`src/rtl/code_seq_pkg.sv`:
```
// -----------------------------------------------------------------------------
// code_seq_pkg
// Shared definitions for the character-code sequencer and its consumers
// (decoder_7seg imports CODE_W from here as well).
//   state_t   : FSM state encoding reported on code_sequencer.state
//   CODE_W    : width of the character code
//   next_code : one up/down step of the code, wrapping modulo 2**CODE_W
// -----------------------------------------------------------------------------
package code_seq_pkg;

  localparam int CODE_W = 2;

  typedef enum logic [1:0] {
    ST_IDLE  = 2'b00,
    ST_RUN   = 2'b01,
    ST_PAUSE = 2'b10
  } state_t;

  // dir=0 counts up, dir=1 counts down; natural overflow gives the wrap.
  function automatic logic [CODE_W-1:0] next_code(input logic [CODE_W-1:0] cur,
                                                  input logic              down);
    logic [CODE_W-1:0] res;
    if (down) res = cur - 1'b1;
    else      res = cur + 1'b1;
    return res;
  endfunction

endpackage

```
`src/rtl/btn_sync_edge.sv`:
```
// -----------------------------------------------------------------------------
// btn_sync_edge
// Brings a raw asynchronous pushbutton into the clk domain through a 2-flop
// synchroniser and produces a single-cycle pulse on each synchronised rise.
// Holding the button high yields exactly one pulse.
// Ports:
//   clk      in   system clock, rising edge
//   resetn   in   asynchronous active-low reset (all flops cleared)
//   async_in in   raw active-high button level
//   pulse    out  one-cycle high on a synchronised 0->1 transition
// -----------------------------------------------------------------------------
module btn_sync_edge (
  input  logic clk,
  input  logic resetn,
  input  logic async_in,
  output logic pulse
);

  logic r_sync1;
  logic r_sync2;
  logic r_prev;

  always_ff @(posedge clk or negedge resetn) begin
    if (!resetn) begin
      r_sync1 <= 1'b0;
      r_sync2 <= 1'b0;
      r_prev  <= 1'b0;
    end else begin
      r_sync1 <= async_in;
      r_sync2 <= r_sync1;
      r_prev  <= r_sync2;
    end
  end

  // Combinational from registered terms: a button first sampled at edge N
  // raises the pulse after edge N+1, so the consumer acts at edge N+2.
  assign pulse = r_sync2 & ~r_prev;

endmodule

```
`src/rtl/code_sequencer.sv`:
```
// -----------------------------------------------------------------------------
// code_sequencer
// Generates the 2-bit character code for decoder_7seg. In RUN the code steps
// once every DIV_MAX+1 clocks; while paused it steps once per button press.
// Direction is sampled at each step. All outputs are registered.
// Parameters:
//   DIV_WIDTH  width of the prescaler counter
//   DIV_MAX    prescaler terminal count (must be < 2**DIV_WIDTH; 0 = every clock)
// Ports:
//   clk       in   system clock, rising edge
//   resetn    in   asynchronous active-low reset
//   run_sw    in   1 = auto-step, 0 = pause (synchronous level)
//   step_btn  in   raw asynchronous pushbutton, single step while paused
//   dir       in   0 = up, 1 = down (synchronous)
//   code      out  character code
//   tick      out  high in the first cycle code shows a new value
//   state     out  FSM state: 00 IDLE, 01 RUN, 10 PAUSE
// -----------------------------------------------------------------------------
module code_sequencer
  import code_seq_pkg::*;
#(
  parameter int DIV_WIDTH = 26,
  parameter int DIV_MAX   = 49999999
) (
  input  logic              clk,
  input  logic              resetn,
  input  logic              run_sw,
  input  logic              step_btn,
  input  logic              dir,
  output logic [CODE_W-1:0] code,
  output logic              tick,
  output logic [1:0]        state
);

  localparam logic [DIV_WIDTH-1:0] LP_DIV_MAX = DIV_WIDTH'(DIV_MAX);

  state_t              r_state;
  state_t              w_state_next;
  logic [DIV_WIDTH-1:0] r_presc;
  logic [DIV_WIDTH-1:0] w_presc_next;
  logic [CODE_W-1:0]   r_code;
  logic [CODE_W-1:0]   w_code_next;
  logic                r_tick;
  logic                w_do_step;
  logic                w_step_edge;

  btn_sync_edge u_btn (
    .clk      (clk),
    .resetn   (resetn),
    .async_in (step_btn),
    .pulse    (w_step_edge)
  );

  // Prescaler defaults to 0 so every path out of RUN, and every non-RUN
  // state, leaves it cleared; only RUN advances it.
  always_comb begin
    w_state_next = r_state;
    w_presc_next = '0;
    w_do_step    = 1'b0;
    case (r_state)
      ST_IDLE: begin
        // run_sw has priority: a coincident button pulse is dropped.
        if (run_sw) begin
          w_state_next = ST_RUN;
        end else if (w_step_edge) begin
          w_state_next = ST_PAUSE;
          w_do_step    = 1'b1;
        end
      end
      ST_RUN: begin
        // Leaving RUN never steps, even on the terminal count.
        if (!run_sw) begin
          w_state_next = ST_PAUSE;
        end else if (r_presc == LP_DIV_MAX) begin
          w_do_step = 1'b1;
        end else begin
          w_presc_next = r_presc + 1'b1;
        end
      end
      ST_PAUSE: begin
        if (run_sw) begin
          w_state_next = ST_RUN;
        end else if (w_step_edge) begin
          w_do_step = 1'b1;
        end
      end
      default: begin
        w_state_next = ST_IDLE;
      end
    endcase
  end

  assign w_code_next = w_do_step ? next_code(r_code, dir) : r_code;

  always_ff @(posedge clk or negedge resetn) begin
    if (!resetn) begin
      r_state <= ST_IDLE;
      r_presc <= '0;
      r_code  <= '0;
      r_tick  <= 1'b0;
    end else begin
      r_state <= w_state_next;
      r_presc <= w_presc_next;
      r_code  <= w_code_next;
      r_tick  <= w_do_step;
    end
  end

  assign code  = r_code;
  assign tick  = r_tick;
  assign state = r_state;

endmodule
```
`config.mk`:
```
export PLATFORM = asap7
export DESIGN_NAME = code_sequencer
export DESIGN_NICKNAME = d
export VERILOG_FILES = /design/src/rtl/code_seq_pkg.sv /design/src/rtl/btn_sync_edge.sv /design/src/rtl/code_sequencer.sv
export SDC_FILE = /design/constraint.sdc
export NUM_CORES = 1
export LEC_CHECK = 0
export ABC_AREA = 1
export BUFFER_PORTS_ARGS = -buffer_cell BUFx2_ASAP7_75t_R
export CAP_MARGIN = 20
export CORE_UTILIZATION = 55
export CORNER = BC
export DETAILED_ROUTE_END_ITERATION = 12
export GPL_ROUTABILITY_DRIVEN = 1
export PLACE_DENSITY = 0.75
export SLEW_MARGIN = 20
export SYNTH_ARGS = -nofsm -noshare
export SYNTH_HDL_FRONTEND = slang
export SYNTH_SLANG_ARGS = --single-unit
```
`constraint.sdc`:
```
# times in ps, capacitances in fF
create_clock -name clk -period 210 [get_ports clk]
set_clock_uncertainty 5 [all_clocks]
set_input_delay 10.5 -clock clk [delete_from_list [all_inputs] [get_ports clk]]
set_output_delay 10.5 -clock clk [all_outputs]
set_load 2 [all_outputs]
```
Word-level counts from Yosys, hierarchy flattened:

Index checks and enable logic that the tools add are counted.

* register bits after elaboration: 34
* word-level logic and storage cells: 35
* input bits: 5

* add/subtract/negate cells: 3
* muxes and demuxes: 14
* equal/unequal tests: 6
* bitwise operators: 2
* reductions and logical operators: 3

Operator list (count)
* $mux W26: 3
* $add A26 B1 Y26 const B: 1
* $eq A26 B26 Y1 const B: 1
* $mux W2: 5
* $pmux W2 S3: 1
* $mux W1: 4
* $ne A2 B2 Y1 const B: 2
* $ne A3 B2 Y1 const B: 1
* $reduce_and A3 Y1: 1
* $add A2 B1 Y2 const B: 1
* $eq A2 B1 Y1 const B: 1
* $eq A2 B2 Y1 const B: 1
* $logic_not A2 Y1: 1
* $pmux W1 S2: 1
* $reduce_or A2 Y1: 1
* $sub A2 B1 Y2 const B: 1
* $and A1 B1 Y1: 1
* $not A1 Y1: 1

Depth between registers and ports, before layout:

Gate-level depths: netlist (run 1).

* word-level depth: 5
* mapped depth: 9
* mapped depth without buffers: 9

Hierarchy:

Synthesis (run 1) repeated with hierarchy kept, for this count alone.

* cells, all modules: 222
* area, all modules: 30.283 um^2

Modules (own cells, without submodules)
* code_sequencer: area each 28.796 um^2, instances 1, cells an instance 214
* btn_sync_edge: area each 1.487 um^2, instances 1, cells an instance 8

Worst setup path after synthesis (run 1):

OpenSTA, ideal clock, no wires.

* kind: register to register
* start point: register r_presc[6]
* end point: register r_presc[1]
* period minus slack after synthesis: 193.7 ps
* cell stages (with the launch flop): 9
* buffers on the path: 1
* library setup time: 14.7 ps
* arrival time: 174.0 ps
* required time: 190.3 ps
* slack: 16.3 ps
* cells stage by stage: DFFASRHQNx1 INVx2 NAND2x1 NOR2x1 NAND2x1 NOR2x2 AOI21x1 BUFx6f AND3x4

* longest elaborated chain between the ends: 4

Ends and longest elaborated chain
* start, declared: RTL line code_sequencer.sv:39 `logic [DIV_WIDTH-1:0] r_presc;`
* start signal, assigned: RTL line code_sequencer.sv:103 `r_presc <= w_presc_next;`
* $eq A26 B26 Y1: RTL line code_sequencer.sv:74 `end else if (r_presc == LP_DIV_MAX) begin`
* $mux W26: RTL line code_sequencer.sv:74
* $mux W26: RTL line code_sequencer.sv:72 `if (!run_sw) begin`
* $mux W26: RTL line code_sequencer.sv:60 `case (r_state)`
* net w_presc_next[1]: RTL line code_sequencer.sv:40 `logic [DIV_WIDTH-1:0] w_presc_next;`

The timed path passes the listed nets, and every way through them passes these cells.
A chain may end at the register's enable or synchronous reset.

Worst setup path after layout (run 1):

* start point: register r_presc[2]
* end point: register r_presc[17]

* longest elaborated chain between the ends: 4
* elaborated cells on any way between the ends: 5

Ends and longest elaborated chain (RTL line)
* $add A26 B1 Y26 or $eq A26 B26 Y1 (tied branches): code_sequencer.sv:77, code_sequencer.sv:74
* $mux W26 (*): code_sequencer.sv:74
* $mux W26 (*): code_sequencer.sv:72
* $mux W26 (*): code_sequencer.sv:60
* net w_presc_next[17]: code_sequencer.sv:40

Mark *: on every way through the listed nets, which the timed path passes. The rest lies on a longest branch.

==> results.toml, run 1 <==
[status]
status = "finished clean"

[drt]
route.vias.total = 1864
routedLengthm2_um = 180
dr.pass1.iters = 3
wire_per_inst_um = 1.36
dr_wl_m4_um = 32
wl_m3_um = 233
drtAntennaViolNets = 0
vias_per_cell = 5.51
drtIter0Drc = 25
post-route-drc-count = 0
wl_um = 459
top_layer_used = "M5"

[floorplan]
core_area_um2 = 53.5
ioPinCount = 10
fp.dieW_um = 9.40
die_h_um = 9.40
rows = 27
start_util_pct = 56.3
die-area_um2 = 88.4

[pwr]
power.density_nw_per_um2 = 12000
ir_drop_uv = 2640
p_clk_share_pct = 40.4
pwr-share-comb_pct = 20.8
leakage_uw = 0.0179
p_int_uw = 294
switching_power_uw = 143
p_seq_share_pct = 38.8
netSwitchingFraction_pct = 32.8

[layout]
diodes = 0
drive_above_1_share_pct = 31.3
finalNetCount = 288
areaGrowthSynthToFinish_pct = 20.9
final_area_um2 = 36.4

[critical_path]
crit_end = "r_presc[17]$_DFF_PN0_"
critPathMaxFanout = 5
endpoint_kind = "register"
critical_path_class = "reg2reg"
rr_endpoint = "r_presc[17]$_DFF_PN0_"
worstPathArrival_ps = 226
cp-start-kind = "register"
reg2reg_slack_ps = 5
crit_path_start = "r_presc[2]$_DFF_PN0_"
required_ps = 231
rr_worst_depth = 8
reg2reg_from = "r_presc[2]$_DFF_PN0_"

[timing]
max-slew-margin-rel_pct = 65.8
max_clock_freq_mhz = 4880
final_max_slew_viol_count = 0
fin_ws_ps = 4.95
fin_crit_sh_pct = 97.6
setup_viol = 0
hold_violations = 0
hold_ws_ps = 2.23
worstMarginPinSlew_ps = 109
min_period_ps = 205

[synth]
ys_warn_count = 1
syn_inst = 211
synthTopCellsByArea = "DFFASRHQNx1, NAND2x1, NOR2x1, NAND3x1, INVx1"
synth_top_cell_area_share_pct = 42.8
yosysMostFrequentCell = "DFFASRHQNx1"
synth_area_um2 = 30.1
async_flop_share_pct = 100
avgSynthCellArea_um2 = 0.143
ys_top_cells_by_count = "DFFASRHQNx1, NAND2x1, NOR2x1"
ys_types = 28
synth_area_leader_cell = "DFFASRHQNx1"
ys.flop_type = "DFFASRHQNx1"
ys_seq_area_share_pct = 42.8
yosys_register_bits = 34

[flow_run]
cap_violations = 0

[cts]
tritoncts = "done"
cts.reportedPaths.clkPinSlew_ps = 25
numCtsBuffers = 5
insertion_delay_ps = 38
cts_sinks = 34
cts_buffer_depth = 2
clockRootBuffer = "BUFx2"
htree_levels = 2

[placement]
routabilityCongestion = 0.530
io_buffers = 9
dpl_cell_area_um2 = 34.4
place_ws_ps = 5.90
hpwl_um = 342

[global_routing]
grt_usage_pct = 6.91
grt_pass1_vias = 1787
grt_pass1_wl_um = 775
grt_max_degree = 35
grt_overflow = 0

[hold_path]
hold_path.class = "in2reg"
==> layout by cell type, fill, tap and decap left out, types with 2 or more instances in the layout <==
cell type	Yosys	layout
AND2x2	11	11
AND3x1	11	11
AOI21x1	2	2
BUFx2	0	23
BUFx3	0	16
DFFASRHQNx1	34	34
INVx1	25	25
INVx2	4	4
NAND2x1	32	32
NAND2x2	5	5
NAND3x1	8	8
NOR2x1	32	32
NOR2x2	6	6
NOR3x1	3	3
OA21x2	5	5
OAI21x1	6	6
OR2x2	3	3
OR4x1	5	5
TIEHIx1	1	34
XNOR2x2	4	4
XOR2x2	4	4
==> state kept, by name (all words and copies together) (netlist names) <==
name	flops
state	2
code	2
u_btn.r_sync2	1
r_presc	26
u_btn.r_sync1	1
u_btn.r_prev	1
tick	1
==> logic make-up after synthesis <==
family	count (synthesis)	synth area share, %
simple gates	120	41.0
flops	34	42.8
buf+inv	32	5.76
compound gates	16	6.05
xor+xnor	8	4.26
other cells	1	0.145
==> cell type report <==
class                   count  area, um2
clock buffers               7      0.773
tie cells                  34       1.49
flip-flops and latches     34       12.9
multi-input cells         144       15.5
clock inverters             1     0.0875
inverters                  29       1.33
well taps                  54       1.57
fillers                   307       17.1
repair buffers             35       2.83
==> power groups by stage <==
stage	logic (uW)	clock network [uW]	registers (uW)
after floorplan	66.8	0	174
after global placement	85.8	0	174
after detailed placement	86.2	0	175
after CTS	90.5	178	170
after global routing	96.3	183	170
final	90.9	176	169
==> per-layer routing <==
layer,vias to the layer above,track usage [%]
M7,-,0
M6,0,0
M5,0,2.04
M4,11,2.10
M3,82,14.2
M2,1009,15.3
M1,762,-
==> how the worst min path moves through the flow <==
| stage | startpoint | end | depth (start not counted) |
|---|---|---|---|
| 2_1_floorplan | resetn | code[0]$_DFFE_PN0P_ | 0 |
| 3_3_place_gp | step_btn | u_btn.r_sync1$_DFF_PN0_ | 1 |
| 3_5_place_dp | step_btn | u_btn.r_sync1$_DFF_PN0_ | 1 |
| 4_1_cts | run_sw | state[0]$_DFFE_PN0P_ | 4 |
| 6_report | run_sw | state[0]$_DFFE_PN0P_ | 4 |
| 5_1_grt | run_sw | state[0]$_DFFE_PN0P_ | 4 |
==> critical path, stage by stage, from the launching register on <==
cell and delay, ps:
DFFASRHQNx1 56, NOR2x2 18, NAND2x2 17, NOR2x2 17
NAND2x2 15, INVx2 12, NAND2x2 15, XNOR2x2 28
NOR2x1 7
==> timing repair <==
| action | 4_1_cts | 5_1_grt |
|---|---|---|
| gates resized for setup | 0 | 1 |
| endpoints found under the setup margin | 0 | 6 |
| hold buffers | 9 | 0 |
| endpoints found under the hold margin | 38 | 0 |
| setup buffers | 0 | 6 |
==> per-stage QoR <==
step,TNS [ps],instances,total power (uW),utilization [%]
after floorplan,0,244,241,-
after global placement,0,315,260,64.2
after detailed placement,0,315,261,64.2
after CTS,0,332,438,67.0
after global routing,-0.635,338,450,68.0
final,0,338,437,68.0
Power figures use the tool's default switching activity.
==> run 2, diff against run 1 <==
--- a/config.mk
+++ b/config.mk
@@ -12,7 +12,7 @@
 export CORNER = BC
 export DETAILED_ROUTE_END_ITERATION = 12
 export GPL_ROUTABILITY_DRIVEN = 1
-export PLACE_DENSITY = 0.75
+export PLACE_DENSITY_LB_ADDON = 0.25
 export SLEW_MARGIN = 20
 export SYNTH_ARGS = -nofsm -noshare
 export SYNTH_HDL_FRONTEND = slang
==> run 2 against run 1 <==
Effect of this change:
- clock power shrank 26%
- final cell count is 0.89% lower
- register-to-register slack better by 3 ps
- design area shrank 1.6%
- core utilization is 1.1 points lower
- sequential power about the same
- via count decreased by 0.48%
- critical path depth fell by 2
- largest power group is now registers
==> results.toml, run 2 (synthesis gave the netlist of run 1 again) <==
[status]
status = "finished clean"

[timing]
min_period_ps = 202
max_clock_freq_mhz = 4940
rsz0062_at_grt = "false"
worstMarginPinSlew_ps = 105
fin_crit_sh_pct = 96.4
setup_tns_ps = 0
hold_violations = 0
final_max_slew_viol_count = 0
max-slew-margin-rel_pct = 67.1
setup_viol = 0

[drt]
vias_per_cell = 5.54
post-route-drc-count = 0
drtIter0Drc = 13
route.vias.total = 1855
wl_um = 434
routedLengthm2_um = 170
wl_m3_um = 227
dr_wl_m4_um = 25
dr.pass1.iters = 3
top_layer_used = "M5"
drtAntennaViolNets = 0
wire_per_inst_um = 1.30

[critical_path]
endpoint_kind = "register"
critPathMaxFanout = 9
required_ps = 230
rr_worst_depth = 6
worstPathArrival_ps = 222
cp-start-kind = "register"
critical_path_class = "reg2reg"

[placement]
hpwl_um = 329
routabilityCongestion = 0.536
io_buffers = 9

[pwr]
netSwitchingFraction_pct = 35.5
ir_drop_uv = 2100
p_seq_share_pct = 43.4
switching_power_uw = 139
p_clk_share_pct = 33.3
power.density_nw_per_um2 = 10900
leakage_uw = 0.0169
p_int_uw = 252
pwr-share-comb_pct = 23.3

[cts]
cts_sinks = 34
tritoncts = "done"
htree_levels = 2
clockRootBuffer = "BUFx2"
cts.reportedPaths.clkPinSlew_ps = 24
cts_resized = 0
cts_buffer_depth = 2
numCtsBuffers = 5
insertion_delay_ps = 39

[global_routing]
grt_pass1_wl_um = 755
grt_pass1_vias = 1795
grt_overflow = 0
grt_usage_pct = 6.66
grt_max_degree = 35

[layout]
largest_register_ffs = 26
final_core_util_pct = 67.0
areaGrowthSynthToFinish_pct = 19.0
finalNetCount = 285
diodes = 0
top_register = "r_presc"
layout_common_cells = "DFFASRHQNx1, TIEHIx1, NOR2x1, NAND2x1"
drive_above_1_share_pct = 30.6

[hold_path]
hold_path.class = "in2reg"
holdPathStages = 4

[floorplan]
core_area_um2 = 53.5
die-area_um2 = 88.4
rows = 27
die_h_um = 9.40
ioPinCount = 10
start_util_pct = 56.3
fp.dieW_um = 9.40

[flow_run]
cap_violations = 0
[run 2: changes by cell type in the layout (fill, tap and decap cells not counted), sizes merged]
cell,delta
BUF,-3
[run 2: cell type report]
cell class | instances | area, um2
multi-input cells | 144 | 15.5
clock inverters | 1 | 0.0729
inverters | 29 | 1.33
repair buffers | 32 | 2.54
clock buffers | 7 | 0.510
fillers | 292 | 17.7
tie cells | 34 | 1.49
well taps | 54 | 1.57
flip-flops and latches | 34 | 12.9
[run 2: metal layers]
layer	vias to the layer above	GRT usage [%]
M5	0	2.04
M1	756	-
M3	52	13.8
M4	12	2.10
M6	0	0
M7	-	0
M2	1035	14.5
[run 2: stage by stage]
step	setup WS (ps)	std cells	total power (uW)	hold WS, ps	area (um2)
after floorplan	16.3	244	241	-11.4	31.6
after CTS	5.13	331	393	1.78	35.5
after global placement	10.9	314	261	6.52	34.3
after global routing	1.63	335	405	1.93	35.9
after detailed placement	8.16	314	262	6.63	34.3
final	7.63	335	390	3.57	35.9
[run 2: what timing repair did]
item                                   4_1_cts  5_1_grt
setup buffers                                0        4
setup endpoints to repair                    0        1
endpoints found under the hold margin       38        0
hold buffers                                 9        0
[run 2: path summary, 6_finish.rpt]
check,start,endpoint,slack (ps)
worst min register to register,u_btn.r_sync1$_DFF_PN0_,u_btn.r_sync2$_DFF_PN0_,24
worst max register to register,r_presc[2]$_DFF_PN0_,r_presc[10]$_DFF_PN0_,8
worst min-delay path,run_sw,state[0]$_DFFE_PN0P_,4
max in group asynchronous,resetn,u_btn.r_sync2$_DFF_PN0_,173
worst max-delay path,r_presc[2]$_DFF_PN0_,r_presc[10]$_DFF_PN0_,8
min in group asynchronous,resetn,r_presc[20]$_DFF_PN0_,6
[run 2: power groups by stage]
stage                     Sequential (uW)  Clock (uW)  Combinational (uW)
after floorplan                       174           0                66.8
final                                 169         130                90.8
after detailed placement              175           0                87.3
after global placement                174           0                86.7
after CTS                             170         132                91.6
after global routing                  170         139                95.5
[run 2: critical path, cell delays in order, from the launching register on]
cell and delay, ps:
DFFASRHQNx1 56, NOR2x2 18, NAND3x2 25, NOR2x2 18
AOI21x1 18, BUFx3 24, AND3x1 20
==> run 3, diff against run 2 <==
==> constraint.sdc (replaced) <==
# times in ps, capacitances in fF
create_clock -name clk -period 210 [get_ports clk]
set_clock_uncertainty 5 [all_clocks]
set_input_delay 63 -clock clk [delete_from_list [all_inputs] [get_ports clk]]
set_output_delay 63 -clock clk [all_outputs]
set_load 2 [all_outputs]
==> run 3 against run 2 <==
Effect of this change:
- critical path depth is the same
- critical path type unchanged
- design area decreased by 0.37%
- first-iteration DRC count increased to 3.6 times the previous value
- hold slack improved by 12 ps
- register-to-register slack got worse by 2 ps
- fmax decreased by 0.82%
==> results.toml, run 3 (synthesis gave the netlist of run 1 again) <==
[cts]
htree_levels = 2
numCtsBuffers = 5
cts_sinks = 34
tritoncts = "done"
insertion_delay_ps = 38
cts.reportedPaths.clkPinSlew_ps = 24
cts_buffer_depth = 2
clockRootBuffer = "BUFx2"

[critical_path]
critPathMaxFanout = 12
required_ps = 229
endpoint_kind = "register"
worstPathArrival_ps = 224
cp_cell_sequence = "NOR2x2 -> NAND3x2 -> NOR2x2 -> AOI21x1 -> BUFx4f -> AND3x1"
cp_common_cell = "NOR2x2"
cp_num_buf_inv = 1
critical_path_class = "reg2reg"
cp-start-kind = "register"
crit_path_top_delay_cell = "DFFASRHQNx1"
cp_top_family = "simple AND/OR/NAND/NOR gates"
critical-path-max-stage-delay_ps = 55

[timing]
hold_violations = 0
worstMarginPinSlew_ps = 111
setup_tns_ps = 0
rsz0062_at_grt = "false"
fin_ws_ps = 5.96
fin_crit_sh_pct = 97.2
max_clock_freq_mhz = 4900
min_period_ps = 204
max-slew-margin-rel_pct = 65.2
setup_viol = 0
final_max_slew_viol_count = 0

[global_routing]
grt_overflow = 0
grt_usage_pct = 6.74
grt_pass1_vias = 1760
grt_max_degree = 35
grt_pass1_wl_um = 751

[placement]
place_ws_ps = 7.60
hpwl_um = 331
io_buffers = 9
dp_cells = 316
routabilityCongestion = 0.532

[pwr]
power_uw = 441
ir_drop_uv = 4760
leakage_uw = 0.0174
power.density_nw_per_um2 = 12400

[layout]
layout_common_cells = "DFFASRHQNx1, TIEHIx1, NOR2x1, NAND2x1, INVx1"
largest_register_ffs = 26
diodes = 0
fin_cells = 328
areaGrowthSynthToFinish_pct = 18.6
nFillCells = 292
finalNetCount = 278
drive_above_1_share_pct = 28.8
top_register = "r_presc"

[drt]
drtAntennaViolNets = 0
vias_per_cell = 5.76
dr.pass1.iters = 4
wire_per_inst_um = 1.36
post-route-drc-count = 0
wl_um = 445
route.vias.total = 1888
drtIter0Drc = 47

[floorplan]
ioPinCount = 10
fp.dieW_um = 9.40
start_util_pct = 56.3
die-area_um2 = 88.4
core_area_um2 = 53.5
die_h_um = 9.40
rows = 27

[hold_path]
hold_path.class = "in2reg"

[status]
status = "finished clean"

[flow_run]
cap_violations = 0
==> run 3: cell count changes in the layout (fill, tap and decap cells not counted), sizes merged <==
cell  before  now
BUF       39   32
==> run 3: through the flow <==
step / cell area, um2 / hold slack (ps) / utilization, %
floorplan: 31.6 / 25.8 / -
global placement: 34.4 / 26.0 / 64.3
detailed placement: 34.4 / 26.4 / 64.3
CTS: 35.3 / 15.5 / 66.0
global route: 35.7 / 13.9 / 66.7
finish: 35.7 / 15.7 / 66.7
==> run 3: worst paths after layout <==
check | slack (ps) | endpoint | depth (start not counted) | start
max | 6 | r_presc[10]$_DFF_PN0_ | 6 | r_presc[0]$_DFF_PN0_
min | 16 | u_btn.r_sync1$_DFF_PN0_ | 1 | step_btn
max reg2reg | 6 | r_presc[10]$_DFF_PN0_ | 6 | r_presc[0]$_DFF_PN0_
min reg2reg | 24 | u_btn.r_sync2$_DFF_PN0_ | 1 | u_btn.r_sync1$_DFF_PN0_
max in group asynchronous | 141 | r_presc[11]$_DFF_PN0_ | 1 | resetn
min in group asynchronous | 36 | r_presc[15]$_DFF_PN0_ | 1 | resetn
==> run 3: power by group <==
part / total (uW) / internal [uW] / switching, uW
clock network: 184 / 98.8 / 85.6
registers: 170 / 161 / 8.37
logic: 87.2 / 41.3 / 45.9
==> run 3: final cells by class <==
type	count	area, um2	area share [%]
Tie cell	34	1.49	4.16
Inverter	29	1.33	3.71
Multi-Input combinational cell	144	15.5	43.3
Timing Repair Buffer	25	2.08	5.84
Tap cell	54	1.57	4.41
Clock buffer	7	0.831	2.33
Clock inverter	1	0.0729	0.204
Sequential cell	34	12.9	36.1
==> run 3: worst reg2reg max path: stages (launching register included) <==
cell,delay (ps)
DFFASRHQNx1,55
NOR2x2,21
NAND3x2,26
NOR2x2,18
AOI21x1,20
BUFx4f,24
AND3x1,21
==> run 3: repair_timing <==
item,4_1_cts,5_1_grt
setup endpoints to repair,0,3
gates resized for setup,0,1
setup buffers,0,4
hold endpoints to repair,0,0
hold buffers,0,0
==> run 3: layer usage <==
metal  track usage, %  vias to the layer above  wire [um]
M1                  -                      742          -
M2               15.3                     1064        182
M3               13.5                       68        226
M4               2.10                       14         26
M5               2.00                        0          9
M6                  0                        0          0
M7                  0                        -          0
